**src/rtl/video_timing.sv**
```systemverilog
// Raster timing generator: x/y counters, sync/de decode, LAT-stage pipeline and output register.
// Outputs trail x/y by LAT+1 en-ticks; en=0 freezes all state.
module video_timing #(
  parameter int   H_ACTIVE = 1280,
  parameter int   H_FP     = 110,
  parameter int   H_SYNC   = 40,
  parameter int   H_BP     = 220,
  parameter int   V_ACTIVE = 720,
  parameter int   V_FP     = 5,
  parameter int   V_SYNC   = 5,
  parameter int   V_BP     = 20,
  parameter logic HS_POL   = 1'b1,
  parameter logic VS_POL   = 1'b1,
  parameter int   LAT      = 0
) (
  input  logic        clk,
  input  logic        reset,
  input  logic        en,
  input  logic [7:0]  r_in,
  input  logic [7:0]  g_in,
  input  logic [7:0]  b_in,
  output logic [10:0] x,
  output logic [9:0]  y,
  output logic        hsync,
  output logic        vsync,
  output logic        de,
  output logic [7:0]  r_out,
  output logic [7:0]  g_out,
  output logic [7:0]  b_out,
  output logic        frame_start
);

  localparam int H_TOTAL = H_ACTIVE + H_FP + H_SYNC + H_BP;
  localparam int V_TOTAL = V_ACTIVE + V_FP + V_SYNC + V_BP;

  localparam logic [10:0] H_LAST   = 11'(H_TOTAL - 1);
  localparam logic [10:0] H_ACT    = 11'(H_ACTIVE);
  localparam logic [10:0] HS_START = 11'(H_ACTIVE + H_FP);
  localparam logic [10:0] HS_END   = 11'(H_ACTIVE + H_FP + H_SYNC);
  localparam logic [9:0]  V_LAST   = 10'(V_TOTAL - 1);
  localparam logic [9:0]  V_ACT    = 10'(V_ACTIVE);
  localparam logic [9:0]  VS_START = 10'(V_ACTIVE + V_FP);
  localparam logic [9:0]  VS_END   = 10'(V_ACTIVE + V_FP + V_SYNC);

  typedef struct packed {
    logic de;
    logic hs;
    logic vs;
    logic fs;
  } tim_t;

  tim_t raw;
  tim_t dly;

  always_ff @(posedge clk or posedge reset) begin
    if (reset) begin
      x <= '0;
      y <= '0;
    end else if (en) begin
      if (x == H_LAST) begin
        x <= '0;
        y <= (y == V_LAST) ? '0 : y + 10'd1;
      end else begin
        x <= x + 11'd1;
      end
    end
  end

  // Sync flags are kept active-high internally; polarity is applied at the output register.
  always_comb begin
    raw    = '0;
    raw.de = (x < H_ACT) && (y < V_ACT);
    raw.hs = (x >= HS_START) && (x < HS_END);
    raw.vs = (y >= VS_START) && (y < VS_END);
    raw.fs = (x == 11'd0) && (y == 10'd0);
  end

  generate
    if (LAT == 0) begin : g_bypass
      assign dly = raw;
    end else begin : g_pipe
      tim_t pipe [LAT];

      always_ff @(posedge clk or posedge reset) begin
        if (reset) begin
          for (int i = 0; i < LAT; i++) pipe[i] <= '0;
        end else if (en) begin
          pipe[0] <= raw;
          for (int i = 1; i < LAT; i++) pipe[i] <= pipe[i-1];
        end
      end

      assign dly = pipe[LAT-1];
    end
  endgenerate

  // Colour is forced to black outside the visible area so r_in/g_in/b_in are don't-care there.
  always_ff @(posedge clk or posedge reset) begin
    if (reset) begin
      de          <= 1'b0;
      frame_start <= 1'b0;
      hsync       <= ~HS_POL;
      vsync       <= ~VS_POL;
      r_out       <= '0;
      g_out       <= '0;
      b_out       <= '0;
    end else if (en) begin
      de          <= dly.de;
      frame_start <= dly.fs;
      hsync       <= dly.hs ? HS_POL : ~HS_POL;
      vsync       <= dly.vs ? VS_POL : ~VS_POL;
      r_out       <= dly.de ? r_in : 8'd0;
      g_out       <= dly.de ? g_in : 8'd0;
      b_out       <= dly.de ? b_in : 8'd0;
    end
  end

endmodule

```
**config.mk**
```make
export PLATFORM = asap7
export DESIGN_NAME = video_timing
export DESIGN_NICKNAME = d
export VERILOG_FILES = /design/src/rtl/video_timing.sv
export SDC_FILE = /design/constraint.sdc
export NUM_CORES = 1
export LEC_CHECK = 0
export BUFFER_PORTS_ARGS = -buffer_cell BUFx2_ASAP7_75t_R
export CORE_MARGIN = 1.5
export CORE_UTILIZATION = 58
export CORNER = WC
export CTS_CLUSTER_DIAMETER = 15
export CTS_CLUSTER_SIZE = 16
export DETAILED_ROUTE_END_ITERATION = 10
export PLACE_DENSITY = 0.83
export SYNTH_ARGS = -nofsm -noshare
export SYNTH_HDL_FRONTEND = slang
export SYNTH_SLANG_ARGS = --single-unit
```
**constraint.sdc**
```tcl
# times in ps, capacitances in fF
create_clock -name clk -period 730 [get_ports clk]
set_input_delay 36.5 -clock clk [delete_from_list [all_inputs] [get_ports clk]]
set_output_delay 36.5 -clock clk [all_outputs]
set_load 5 [all_outputs]
```
==> summary.txt, run 1 <==
Timing
  • Final setup skew: 9.418 ps
  • Endpoints failing hold: 0
  • Final period util: approximately two thirds
  • Final Critical Period: between 400 and 500 ps
  • Worst Hold Slack: between 2 and 3 ps
  • Rel. slew slack: approximately 47%
  • Endpoints failing setup: 0
  • Slew @ Worst Pin: between 150 and 200 ps
  • Setup TNS: 0 ps
  • Fmax: about 2000 MHz
  • Slew Viols, Final: 0
  • RSZ-0062 raised after global routing: no
  • PnR worst setup slack: around 240 ps

Clocking
  • Root buffer cell: BUFx2
  • Reg clk slew, reported paths: between 60 and 70 ps
  • Cts bufs inserted: 5
  • Num Clock Sinks: 49
  • Clock Latency Late Sink: about 86 ps
  • H-tree level count: 2
  • CTS tree: built
  • # resized after CTS: 0
  • Clock Tree Buf Depth: 2

Power
  • Peak supply drop: 1.814 mV
  • PwrDens: 4982 mW/mm^2
  • Leakage: around 0.45 uW
  • Total power: between 200 and 250 uW

Worst setup path
  • CP max stage delay: 150 ps
  • Crit end category: flop
  • Worst reg-to-reg setup slack: around 240 ps
  • CP Launch Type: flop
  • Worst r2r src: x[4]$_DFFE_PP0P_
  • Crit path DAT: between 500 and 600 ps
  • Crit-path cells: OR4x1 > OR4x1 > OR5x1 > OA211x2
  • Crit Reg-Reg Endpoint: y[9]$_DFFE_PP0P_
  • R2R cell count: 4
  • CP Data Required Time: about 800 ps
  • Slowest CP cell: DFFASRHQNx1
  • Most used cell, CP: OR4x1
  • Worst-path maximum fanout: 8
  • WS Path Type: flop to flop

Floorplanning
  • Initial Util: between 50% and 60%
  • Core footprint: about 62 um^2
  • Die Wd: 10.99 um
  • Die height: roughly 11 um
  • Top Ports: 76
  • Die area: 120.8 um^2
  • Std-Cell Rows: 29

Yosys
  • Synth Flop Type: DFFASRHQNx1
  • Synthesized instance count: approximately 240
  • Area leader, netlist: DFFASRHQNx1
  • Yosys Warn Count: 1
  • Top-count cell post-synth: INVx1
  • Cell area after synthesis: between 30 and 40 um^2
  • Top cells by area, synth: DFFASRHQNx1 50%, AO22x1 8.5%, INVx1 6.0%, XNOR2x2 3.9%, BUFx6f 2.8%
  • Area share of the largest cell type after synthesis: 50.16%
  • Avg Inst Size Synth: about 0.15 um^2
  • Sequential element share of the synthesized area: about half
  • Share of flip-flops with an asynchronous set or reset: 100.0%
  • Cell variety after synth: 30
  • Top post-synthesis cells by count: 51 x INVx1, 49 x DFFASRHQNx1, 24 x AO22x1
  • Count of state elements after synthesis: 49

Final layout
  • Fin cells: roughly 470
  • P&R area growth vs syn: 32.24%
  • # nets final: between 400 and 500
  • # fillers: approximately 260
  • Share of cells above drive strength 1: a little over two fifths
  • # diodes: 0

Route
  • DR pass1 iterations: 4
  • Total routed wirelength: a little under 900 um
  • DR WL/cell: roughly 1.9 um
  • DRT iter0 DRCs: 96
  • Routed Antenna Nets: 0
  • DR vias/cell: between 6 and 7
  • Via count: approximately 3000
  • Drc violations: 0

Placement
  • Port bufs: 75
  • Post-DP HPWL: 584.8 um
  • Final Wtd Congestion: ~0.53
  • Dpl cells: about 410
  • Worst slack at placement: around 260 ps

GRT
  • Total GRT Usage: 9.052%
  • First-pass GRT wire length: approximately 1400 um
  • Vias in the first global route: ~2800
  • Total grt overflow: 0
  • Largest net degree at the start of global routing: 29

Min path
  • Class of the tightest hold or removal check: input port to asynchronous set/reset pin

Flow run
  • Max cap viols: 0

Run status
  • Status: finished, final reports clean
==> flip-flops by register name, summed over array words and instances, names as in the netlist <==
name,cells
b_out,8
de,1
frame_start,1
g_out,8
hsync,1
r_out,8
vsync,1
x,11
y,10
==> cells by family after synthesis <==
| logic type | after synthesis | share of synthesized area [%] |
|---|---|---|
| buf+inv | 70 | 11.14 |
| simple gates | 64 | 17.36 |
| compound gates | 50 | 17.32 |
| flops | 49 | 50.16 |
| xor+xnor | 9 | 3.898 |
| other cells | 1 | 0.1181 |
==> layout by cell type (no fill, tap or decap), drive strengths merged, types with 6 or more instances in the layout <==
master,instances
AND2,6
AND3,8
TIEHI,49
XNOR2,9
DFFASRHQN,49
INV,53
OR3,6
OR4,13
AO21,8
AND4,8
AO22,24
BUF,134
==> critical path, delay by kind of cell (launching register included) <==
family             cells  cell delay [ps]
and+or+nand+nor        3              265
DFF                    1              150
AOI/OAI and AO/OA      1               75
==> routing by layer <==
metal  GRT usage (%)  up-vias  wire length [um]
M7                 0        -                 0
M6                 0        0                 0
M5             2.172        0                29
M4             3.055       42                98
M3             19.01      245               457
M2             19.72     1669               305
M1                 -     1099                 -
==> power by group <==
group / leakage [uW] / switching [uW] / internal, uW
sequential: 0.106 / 19.4 / 76.6
combinational: 0.332 / 70.4 / 47.1
clock: 0.0105 / 19.8 / 10.2
total: 0.448 / 110 / 134
==> per-stage QoR <==
step / utilization, % / instance area, um^2
after detailed placement: 71.69 / 44.56
after global routing: 78.79 / 48.97
after global placement: 71.69 / 44.56
after CTS: 78.79 / 48.97
after floorplan: - / 39.13
final: 78.79 / 48.97
==> worst max-delay path by stage <==
stage,startpoint,endpoint,slack (ps),cells past startpoint
finish,x[4]$_DFFE_PP0P_,y[9]$_DFFE_PP0P_,238,4
global route,x[4]$_DFFE_PP0P_,y[9]$_DFFE_PP0P_,235,4
CTS,x[4]$_DFFE_PP0P_,y[9]$_DFFE_PP0P_,246,4
detailed placement,x[4]$_DFFE_PP0P_,y[9]$_DFFE_PP0P_,256,4
global placement,x[4]$_DFFE_PP0P_,y[6]$_DFFE_PP0P_,263,4
floorplan,x[6]$_DFFE_PP0P_,y[6]$_DFFE_PP0P_,265,6
==> timing repair <==
action | 4_1_cts | 5_1_grt
hold endpoints to repair | 50 | 0
setup buffers | 0 | 0
hold buffers | 51 | 0
==> layout make-up <==
| type | count | area [um^2] | share of cell area, % |
|---|---|---|---|
| clock buffer | 6 | 0.5395 | 1.102 |
| clock inverter | 2 | 0.1604 | 0.3275 |
| inverter | 51 | 2.245 | 4.585 |
| multi-input combinational | 123 | 14.29 | 29.18 |
| sequential | 49 | 18.57 | 37.93 |
| tap | 58 | 1.691 | 3.453 |
| tie | 49 | 2.143 | 4.376 |
| timing repair buffer | 128 | 9.331 | 19.05 |
Power figures use the tool's default switching activity.
==> run 2, diff against run 1 <==
--- a/config.mk
+++ b/config.mk
@@ -7,12 +7,12 @@
 export LEC_CHECK = 0
 export BUFFER_PORTS_ARGS = -buffer_cell BUFx2_ASAP7_75t_R
 export CORE_MARGIN = 1.5
-export CORE_UTILIZATION = 58
+export CORE_UTILIZATION = 54
 export CORNER = WC
 export CTS_CLUSTER_DIAMETER = 15
 export CTS_CLUSTER_SIZE = 16
 export DETAILED_ROUTE_END_ITERATION = 10
-export PLACE_DENSITY = 0.83
+export PLACE_DENSITY = 0.78
 export SYNTH_ARGS = -nofsm -noshare
 export SYNTH_HDL_FRONTEND = slang
 export SYNTH_SLANG_ARGS = --single-unit
==> constraint.sdc (replaced) <==
# times in ps, capacitances in fF
create_clock -name clk -period 487 [get_ports clk]
set_input_delay 24.35 -clock clk [delete_from_list [all_inputs] [get_ports clk]]
set_output_delay 24.35 -clock clk [all_outputs]
set_load 5 [all_outputs]
==> run 2 against run 1 <==
Combinational power rose by 64%; register-to-register slack got worse by 190 ps; sequential power rose by 39%; via count rose by 0.29%; wire length rose by 4.7%; largest cell class unchanged; final area rose by 1.5%; first-iteration DRC count rose by 9.4%; critical path depth did not move; sequential share of layout area fell by 0.55 points; clock-buffer cell count did not move; clock skew rose by 1.7 ps; global-route usage fell by 0.21 points.
==> summary.txt, run 2 (synthesized netlist as in run 1, its figures left out) <==
Run status
  • Status: finished, final reports clean (unchanged)

Timing
  • Setup TNS: 0 ps (unchanged)
  • Final period util: 90.22% (was 67.38%)
  • Slew @ Worst Pin: 220.0 ps (was 169.6 ps)
  • RSZ-0062 raised after global routing: no (unchanged)
  • Rel. slew slack: 31.24% (was 47.01%)
  • Fmax: 2276 MHz (was 2033 MHz)
  • Final Critical Period: 439.4 ps (was 491.9 ps)
  • Slew Viols, Final: 0 (unchanged)
  • Endpoints failing setup: 0 (unchanged)
  • Endpoints failing hold: 0 (unchanged)
  • PnR worst setup slack: 47.65 ps (was 238.1 ps)
  • Final setup skew: 11.07 ps (was 9.418 ps)

Clocking
  • Post-CTS setup buffers: 0 (unchanged)
  • Clock Tree Buf Depth: 2 (unchanged)
  • # resized after CTS: 0 (unchanged)
  • Clock Latency Late Sink: 87 ps (was 86 ps)
  • H-tree level count: 2 (unchanged)
  • Hold buffers post-CTS: 51 (unchanged)
  • Num Clock Sinks: 49 (unchanged)
  • Root buffer cell: BUFx2 (unchanged)
  • CTS tree: built (unchanged)
  • Cts bufs inserted: 5 (unchanged)
  • Reg clk slew, reported paths: 71 ps (was 70 ps)

Worst setup path
  • CP Data Required Time: 547 ps (was 814 ps)
  • Bufs and invs on worst path: 0 (unchanged)
  • WS Path Type: flop to flop (unchanged)
  • Crit-path cells: OR3x1 > OR4x1 > OR4x1 > XNOR2x2 (was OR4x1 > OR4x1 > OR5x1 > OA211x2)
  • CP Launch Type: flop (unchanged)
  • Slowest CP cell: DFFASRHQNx1 (unchanged)
  • Crit end category: flop (unchanged)
  • Worst-path maximum fanout: 8 (unchanged)
  • Worst reg-to-reg setup slack: 48 ps (was 238 ps)
  • Crit-path leading delay family: simple AND/OR/NAND/NOR gates (unchanged)
  • Most used cell, CP: OR4x1 (unchanged)
  • Crit path DAT: 499 ps (was 576 ps)
  • CP max stage delay: 135 ps (was 150 ps)

Floorplanning
  • Initial Util: 55.34% (was 59.58%)
  • Die Wd: 11.28 um (was 10.99 um)
  • Core footprint: 66.92 um^2 (was 62.15 um^2)
  • Top Ports: 76 (unchanged)
  • Die height: 11.28 um (was 10.99 um)
  • Die area: 127.3 um^2 (was 120.8 um^2)
  • Std-Cell Rows: 30 (was 29)

Power
  • PwrDens: 7430 mW/mm^2 (was 4982 mW/mm^2)
  • Peak supply drop: 2.751 mV (was 1.814 mV)
  • Leakage: 0.4579 uW (was 0.4477 uW)
  • Total power: 369.2 uW (was 244.0 uW)

Final layout
  • Largest reg by FF count: x (unchanged)
  • # fillers: 320 (was 258)
  • # nets final: 444 (was 434)
  • P&R area growth vs syn: 34.17% (was 32.24%)
  • # diodes: 0 (unchanged)
  • Share of cells above drive strength 1: 44.74% (was 43.38%)
  • Biggest regs: x (11), y (10) (unchanged)
  • Max FFs per register: 11 (unchanged)
  • Commonest non-fill, non-tap cell in the layout: BUFx2 (unchanged)
  • Most frequent cells in the layout: 143 x BUFx2, 50 x INVx1, 49 x DFFASRHQNx1, 49 x TIEHIx1, 24 x AO22x1 (was 133 x BUFx2, 50 x INVx1, 49 x DFFASRHQNx1, 49 x TIEHIx1, 24 x AO22x1)

Placement
  • Worst slack at placement: 66.14 ps (was 256.5 ps)
  • Final Wtd Congestion: 0.5338 (was 0.5315)
  • Post-DP HPWL: 645.1 um (was 584.8 um)
  • Port bufs: 75 (unchanged)

Route
  • Drc violations: 0 (unchanged)
  • DRT iter0 DRCs: 105 (was 96)
  • Via count: 3064 (was 3055)
  • Total routed wirelength: 932 um (was 890 um)
  • DR pass1 iterations: 2 (was 4)
  • DR vias/cell: 6.410 (was 6.556)
  • Routed Antenna Nets: 0 (unchanged)
  • DR WL/cell: 1.950 um (was 1.910 um)

GRT
  • Largest net degree at the start of global routing: 34 (was 29)
  • Total grt overflow: 0 (unchanged)
  • First-pass GRT wire length: 1418 um (was 1424 um)
  • Total GRT Usage: 8.838% (was 9.052%)
  • Vias in the first global route: 2865 (was 2791)

Min path
  • Class of the tightest hold or removal check: input port to asynchronous set/reset pin (unchanged)

Flow run
  • Max cap viols: 0 (unchanged)
-- run 2: cell count changes in the layout (fill, tap and decap cells not counted), sizes merged --
cell	previous run	this run
BUF	134	144
-- run 2: final timing paths --
kind | from | end | cells after the start
setup / recovery | x[2]$_DFFE_PP0P_ | x[8]$_DFFE_PP0P_ | 4
hold / removal | reset | x[2]$_DFFE_PP0P_ | 3
setup reg to reg | x[2]$_DFFE_PP0P_ | x[8]$_DFFE_PP0P_ | 4
hold reg to reg | vsync$_DFFE_PP0P_ | vsync$_DFFE_PP0P_ | 1
max in group asynchronous | reset | y[7]$_DFFE_PP0P_ | 4
min in group clk | g_in[3] | g_out[3]$_DFFE_PP0P_ | 4
-- run 2: worst register-to-register path, stage by stage (launching register included) --
cell and delay (ps):
DFFASRHQNx1 135, OR3x1 65, OR4x1 97, OR4x1 70, XNOR2x2 45
-- run 2: per-layer routing --
metal  routed length, um  GRT usage, %  vias up
M1                     -             -     1119
M2                   315         19.34     1638
M3                   485         18.95      266
M4                   100         2.312       41
M5                    30         2.158        0
M6                     0             0        0
M7                     0             0        -
-- run 2: area by class of cell --
| class | count | area, um^2 | area share (%) |
|---|---|---|---|
| Tie cell | 49 | 2.143 | 4.313 |
| Multi-Input combinational cell | 123 | 14.29 | 28.76 |
| Inverter | 51 | 2.245 | 4.519 |
| Clock buffer | 6 | 0.4374 | 0.8803 |
| Sequential cell | 49 | 18.57 | 37.38 |
| Timing Repair Buffer | 138 | 10.07 | 20.28 |
| Tap cell | 60 | 1.750 | 3.521 |
| Clock inverter | 2 | 0.1750 | 0.3521 |
-- run 2: per-stage QoR --
step	hold WS (ps)	utilization, %	cells	instance area (um^2)
final	2.798	74.25	478	49.69
after global routing	1.184	74.25	478	49.69
after CTS	4.501	74.14	477	49.62
after detailed placement	60.46	67.67	418	45.29
after global placement	59.87	67.67	418	45.29
after floorplan	33.74	-	291	39.13
-- run 2: power breakdown --
| part | internal [uW] | switching, uW |
|---|---|---|
| sequential | 115 | 18.9 |
| clock | 11.7 | 29.7 |
| combinational | 75.8 | 118 |
| total | 202 | 166 |
==> run 3, diff against run 2 <==
--- a/config.mk
+++ b/config.mk
@@ -12,6 +12,7 @@
 export CTS_CLUSTER_DIAMETER = 15
 export CTS_CLUSTER_SIZE = 16
 export DETAILED_ROUTE_END_ITERATION = 10
+export GPL_TIMING_DRIVEN = 0
 export PLACE_DENSITY = 0.78
 export SYNTH_ARGS = -nofsm -noshare
 export SYNTH_HDL_FRONTEND = slang
==> run 3 against run 2 <==
Core utilization grew 3.6 points; first-iteration DRC count increased by 6.7%; clock-buffer cell count is the same; wire length grew 4.1%; die area unchanged; critical path depth is 2 higher; non-clock buffer count up 20; register-to-register slack lost 28 ps; sequential share of layout area shrank 1.7 points; combinational power is 4% higher; clock power up 17%; global-route usage up 0.54 points; largest cell class unchanged; highest routed layer unchanged.
==> summary.txt, run 3 (synthesized netlist as in run 1, its figures left out) <==
Run status
  • Status: finished, final reports clean (unchanged)

Floorplanning
  • Top Ports: 76 (unchanged)
  • Std-Cell Rows: 30 (unchanged)
  • Die height: 11.28 um (unchanged)
  • Die Wd: 11.28 um (unchanged)
  • Die area: 127.3 um^2 (unchanged)
  • Initial Util: 55.34% (unchanged)
  • Core footprint: 66.92 um^2 (unchanged)

Worst setup path
  • CP Data Required Time: 576 ps (was 547 ps)
  • Crit end category: flop (unchanged)
  • CP Launch Type: flop (unchanged)
  • Worst-path maximum fanout: 9 (was 8)
  • Crit path DAT: 557 ps (was 499 ps)
  • WS Path Type: flop to flop (unchanged)
  • R2R cell count: 6 (was 4)
  • Worst reg-to-reg setup slack: 19 ps (was 48 ps)

Final layout
  • P&R area growth vs syn: 40.75% (was 34.17%)
  • # nets final: 464 (was 444)
  • Share of cells above drive strength 1: 47.26% (was 44.74%)
  • Commonest non-fill, non-tap cell in the layout: BUFx2 (unchanged)
  • Most frequent cells in the layout: 154 x BUFx2, 50 x INVx1, 49 x DFFASRHQNx1, 49 x TIEHIx1, 24 x AO22x1 (was 143 x BUFx2, 50 x INVx1, 49 x DFFASRHQNx1, 49 x TIEHIx1, 24 x AO22x1)
  • Max FFs per register: 11 (unchanged)
  • Largest reg by FF count: x (unchanged)
  • # diodes: 0 (unchanged)
  • Fin cells: 498 (was 478)
  • Biggest regs: x (11), y (10) (unchanged)

Clocking
  • # resized after CTS: 0 (unchanged)
  • H-tree level count: 2 (unchanged)
  • Reg clk slew, reported paths: 73 ps (was 71 ps)
  • Num Clock Sinks: 49 (unchanged)
  • Clock Latency Late Sink: 87 ps (about the same)
  • Clock Tree Buf Depth: 2 (unchanged)
  • CTS tree: built (unchanged)
  • Root buffer cell: BUFx2 (unchanged)
  • Cts bufs inserted: 5 (unchanged)

Power
  • Total power: 383.0 uW (was 369.2 uW)
  • Comb pwr share: 52.8% (was 52.6%)
  • Leakage: 0.5191 uW (was 0.4579 uW)
  • PwrDens: 7348 mW/mm^2 (was 7430 mW/mm^2)
  • Sw frac: 44.06% (was 45.08%)
  • Peak supply drop: 2.271 mV (was 2.751 mV)
  • Reg power frac: 34.5% (was 36.2%)
  • Net Sw Power: 168.7 uW (was 166.4 uW)
  • Int Pwr: 213.7 uW (was 202.3 uW)
  • Clock share of power: 12.7% (was 11.2%)

Min path
  • Class of the tightest hold or removal check: input port to flop (was input port to asynchronous set/reset pin)
  • Hold Crit Depth: 3

Route
  • WL M4: 106 um (was 100 um)
  • WL M3: 509 um (was 485 um)
  • Total routed wirelength: 970 um (was 932 um)
  • Drc violations: 0 (unchanged)
  • Routed Antenna Nets: 0 (unchanged)
  • DR vias/cell: 6.390 (was 6.410)
  • DR WL/cell: 1.948 um (was 1.950 um)
  • DRT iter0 DRCs: 112 (was 105)
  • WL M2: 322 um (was 315 um)
  • Via count: 3182 (was 3064)
  • DR pass1 iterations: 3 (was 2)

Placement
  • Dpl cells: 427 (was 418)
  • Worst slack at placement: -0.8820 ps (was 66.14 ps)
  • Port bufs: 74 (was 75)
  • Final Wtd Congestion: 0.5218 (was 0.5338)
  • Post-DP HPWL: 622.8 um (was 645.1 um)

GRT
  • Vias in the first global route: 2958 (was 2865)
  • Layer with the highest usage: M2 (unchanged)
  • First-pass GRT wire length: 1519 um (was 1418 um)
  • Largest net degree at the start of global routing: 21 (was 34)
  • Total GRT Usage: 9.373% (was 8.838%)
  • M4 Resource Use GR: 2.505% (was 2.312%)
  • M3 Usage GRT: 20.30% (was 18.95%)
  • Total grt overflow: 0 (unchanged)
  • GR Util M2: 20.41% (was 19.34%)

Timing
  • Endpoints failing setup: 0 (unchanged)
  • Worst Hold Slack: 8.255 ps (was 2.798 ps)
  • Rel. slew slack: 70.25% (was 31.24%)
  • Slew @ Worst Pin: 95.20 ps (was 220.0 ps)
  • Endpoints failing hold: 0 (unchanged)
  • RSZ-0062 raised after global routing: no (unchanged)
  • Fmax: 2138 MHz (was 2276 MHz)
  • Final setup skew: 10.17 ps (was 11.07 ps)
  • Slew Viols, Final: 0 (unchanged)
  • PnR worst setup slack: 19.24 ps (was 47.65 ps)
  • Final Critical Period: 467.8 ps (was 439.4 ps)
  • Final period util: 96.05% (was 90.22%)

Flow run
  • Max cap viols: 0 (unchanged)
-- run 3: cell types whose count changed in the layout (fill, tap and decap cells not counted), sizes merged --
cell and change:
BUF +20
-- run 3: final timing paths --
path,endpoint,startpoint
worst max-delay path,y[6]$_DFFE_PP0P_,x[6]$_DFFE_PP0P_
worst max register to register,y[6]$_DFFE_PP0P_,x[6]$_DFFE_PP0P_
worst min-delay path,x[0]$_DFFE_PP0P_,en
max in group asynchronous,g_out[7]$_DFFE_PP0P_,reset
min in group asynchronous,b_out[5]$_DFFE_PP0P_,reset
worst min register to register,vsync$_DFFE_PP0P_,vsync$_DFFE_PP0P_
-- run 3: through the flow --
| step | cell area [um^2] | setup TNS, ps | util (%) |
|---|---|---|---|
| 2_1_floorplan | 39.13 | 0 | - |
| 3_3_place_gp | 46.28 | -6.174 | 69.15 |
| 3_5_place_dp | 46.76 | -1.740 | 69.87 |
| 4_1_cts | 51.47 | 0 | 76.91 |
| 5_1_grt | 52.12 | 0 | 77.89 |
| 6_report | 52.12 | 0 | 77.89 |
-- run 3: power groups by stage --
stage | registers (uW) | logic (uW) | clock network, uW
2_1_floorplan | 132 | 147 | 0
3_3_place_gp | 134 | 191 | 0
3_5_place_dp | 134 | 193 | 0
4_1_cts | 132 | 199 | 49.2
5_1_grt | 134 | 210 | 51.6
6_report | 132 | 202 | 48.5
-- run 3: what timing repair did --
action,4_1_cts,5_1_grt
setup buffers,1,2
setup endpoints to repair,4,3
hold endpoints to repair,40,7
pin swaps,1,1
hold buffers,53,7
-- run 3: final cells by class --
| class | instances | area, um^2 |
|---|---|---|
| Buffer | 19 | 1.895 |
| Clock inverter | 2 | 0.2041 |
| Fill cell | 312 | 14.80 |
| Inverter | 51 | 2.245 |
| Clock buffer | 6 | 0.5686 |
| Multi-Input combinational cell | 123 | 14.29 |
| Timing Repair Buffer | 139 | 10.45 |
| Tie cell | 49 | 2.143 |
| Sequential cell | 49 | 18.57 |
| Tap cell | 60 | 1.750 |
-- run 3: critical path, stage by stage (launching register included) --
cell and delay (ps):
DFFASRHQNx1 108, BUFx6f 41, OR4x1 59, OR4x1 71, OR5x1 94, OA211x2 70, BUFx6f 27
-- run 3: layer usage --
metal	share of wire (%)	vias to the layer above
M4	11	43
M5	3.2	0
M6	0	0
M3	52	286
M7	0	-
M2	33	1694
M1	-	1159
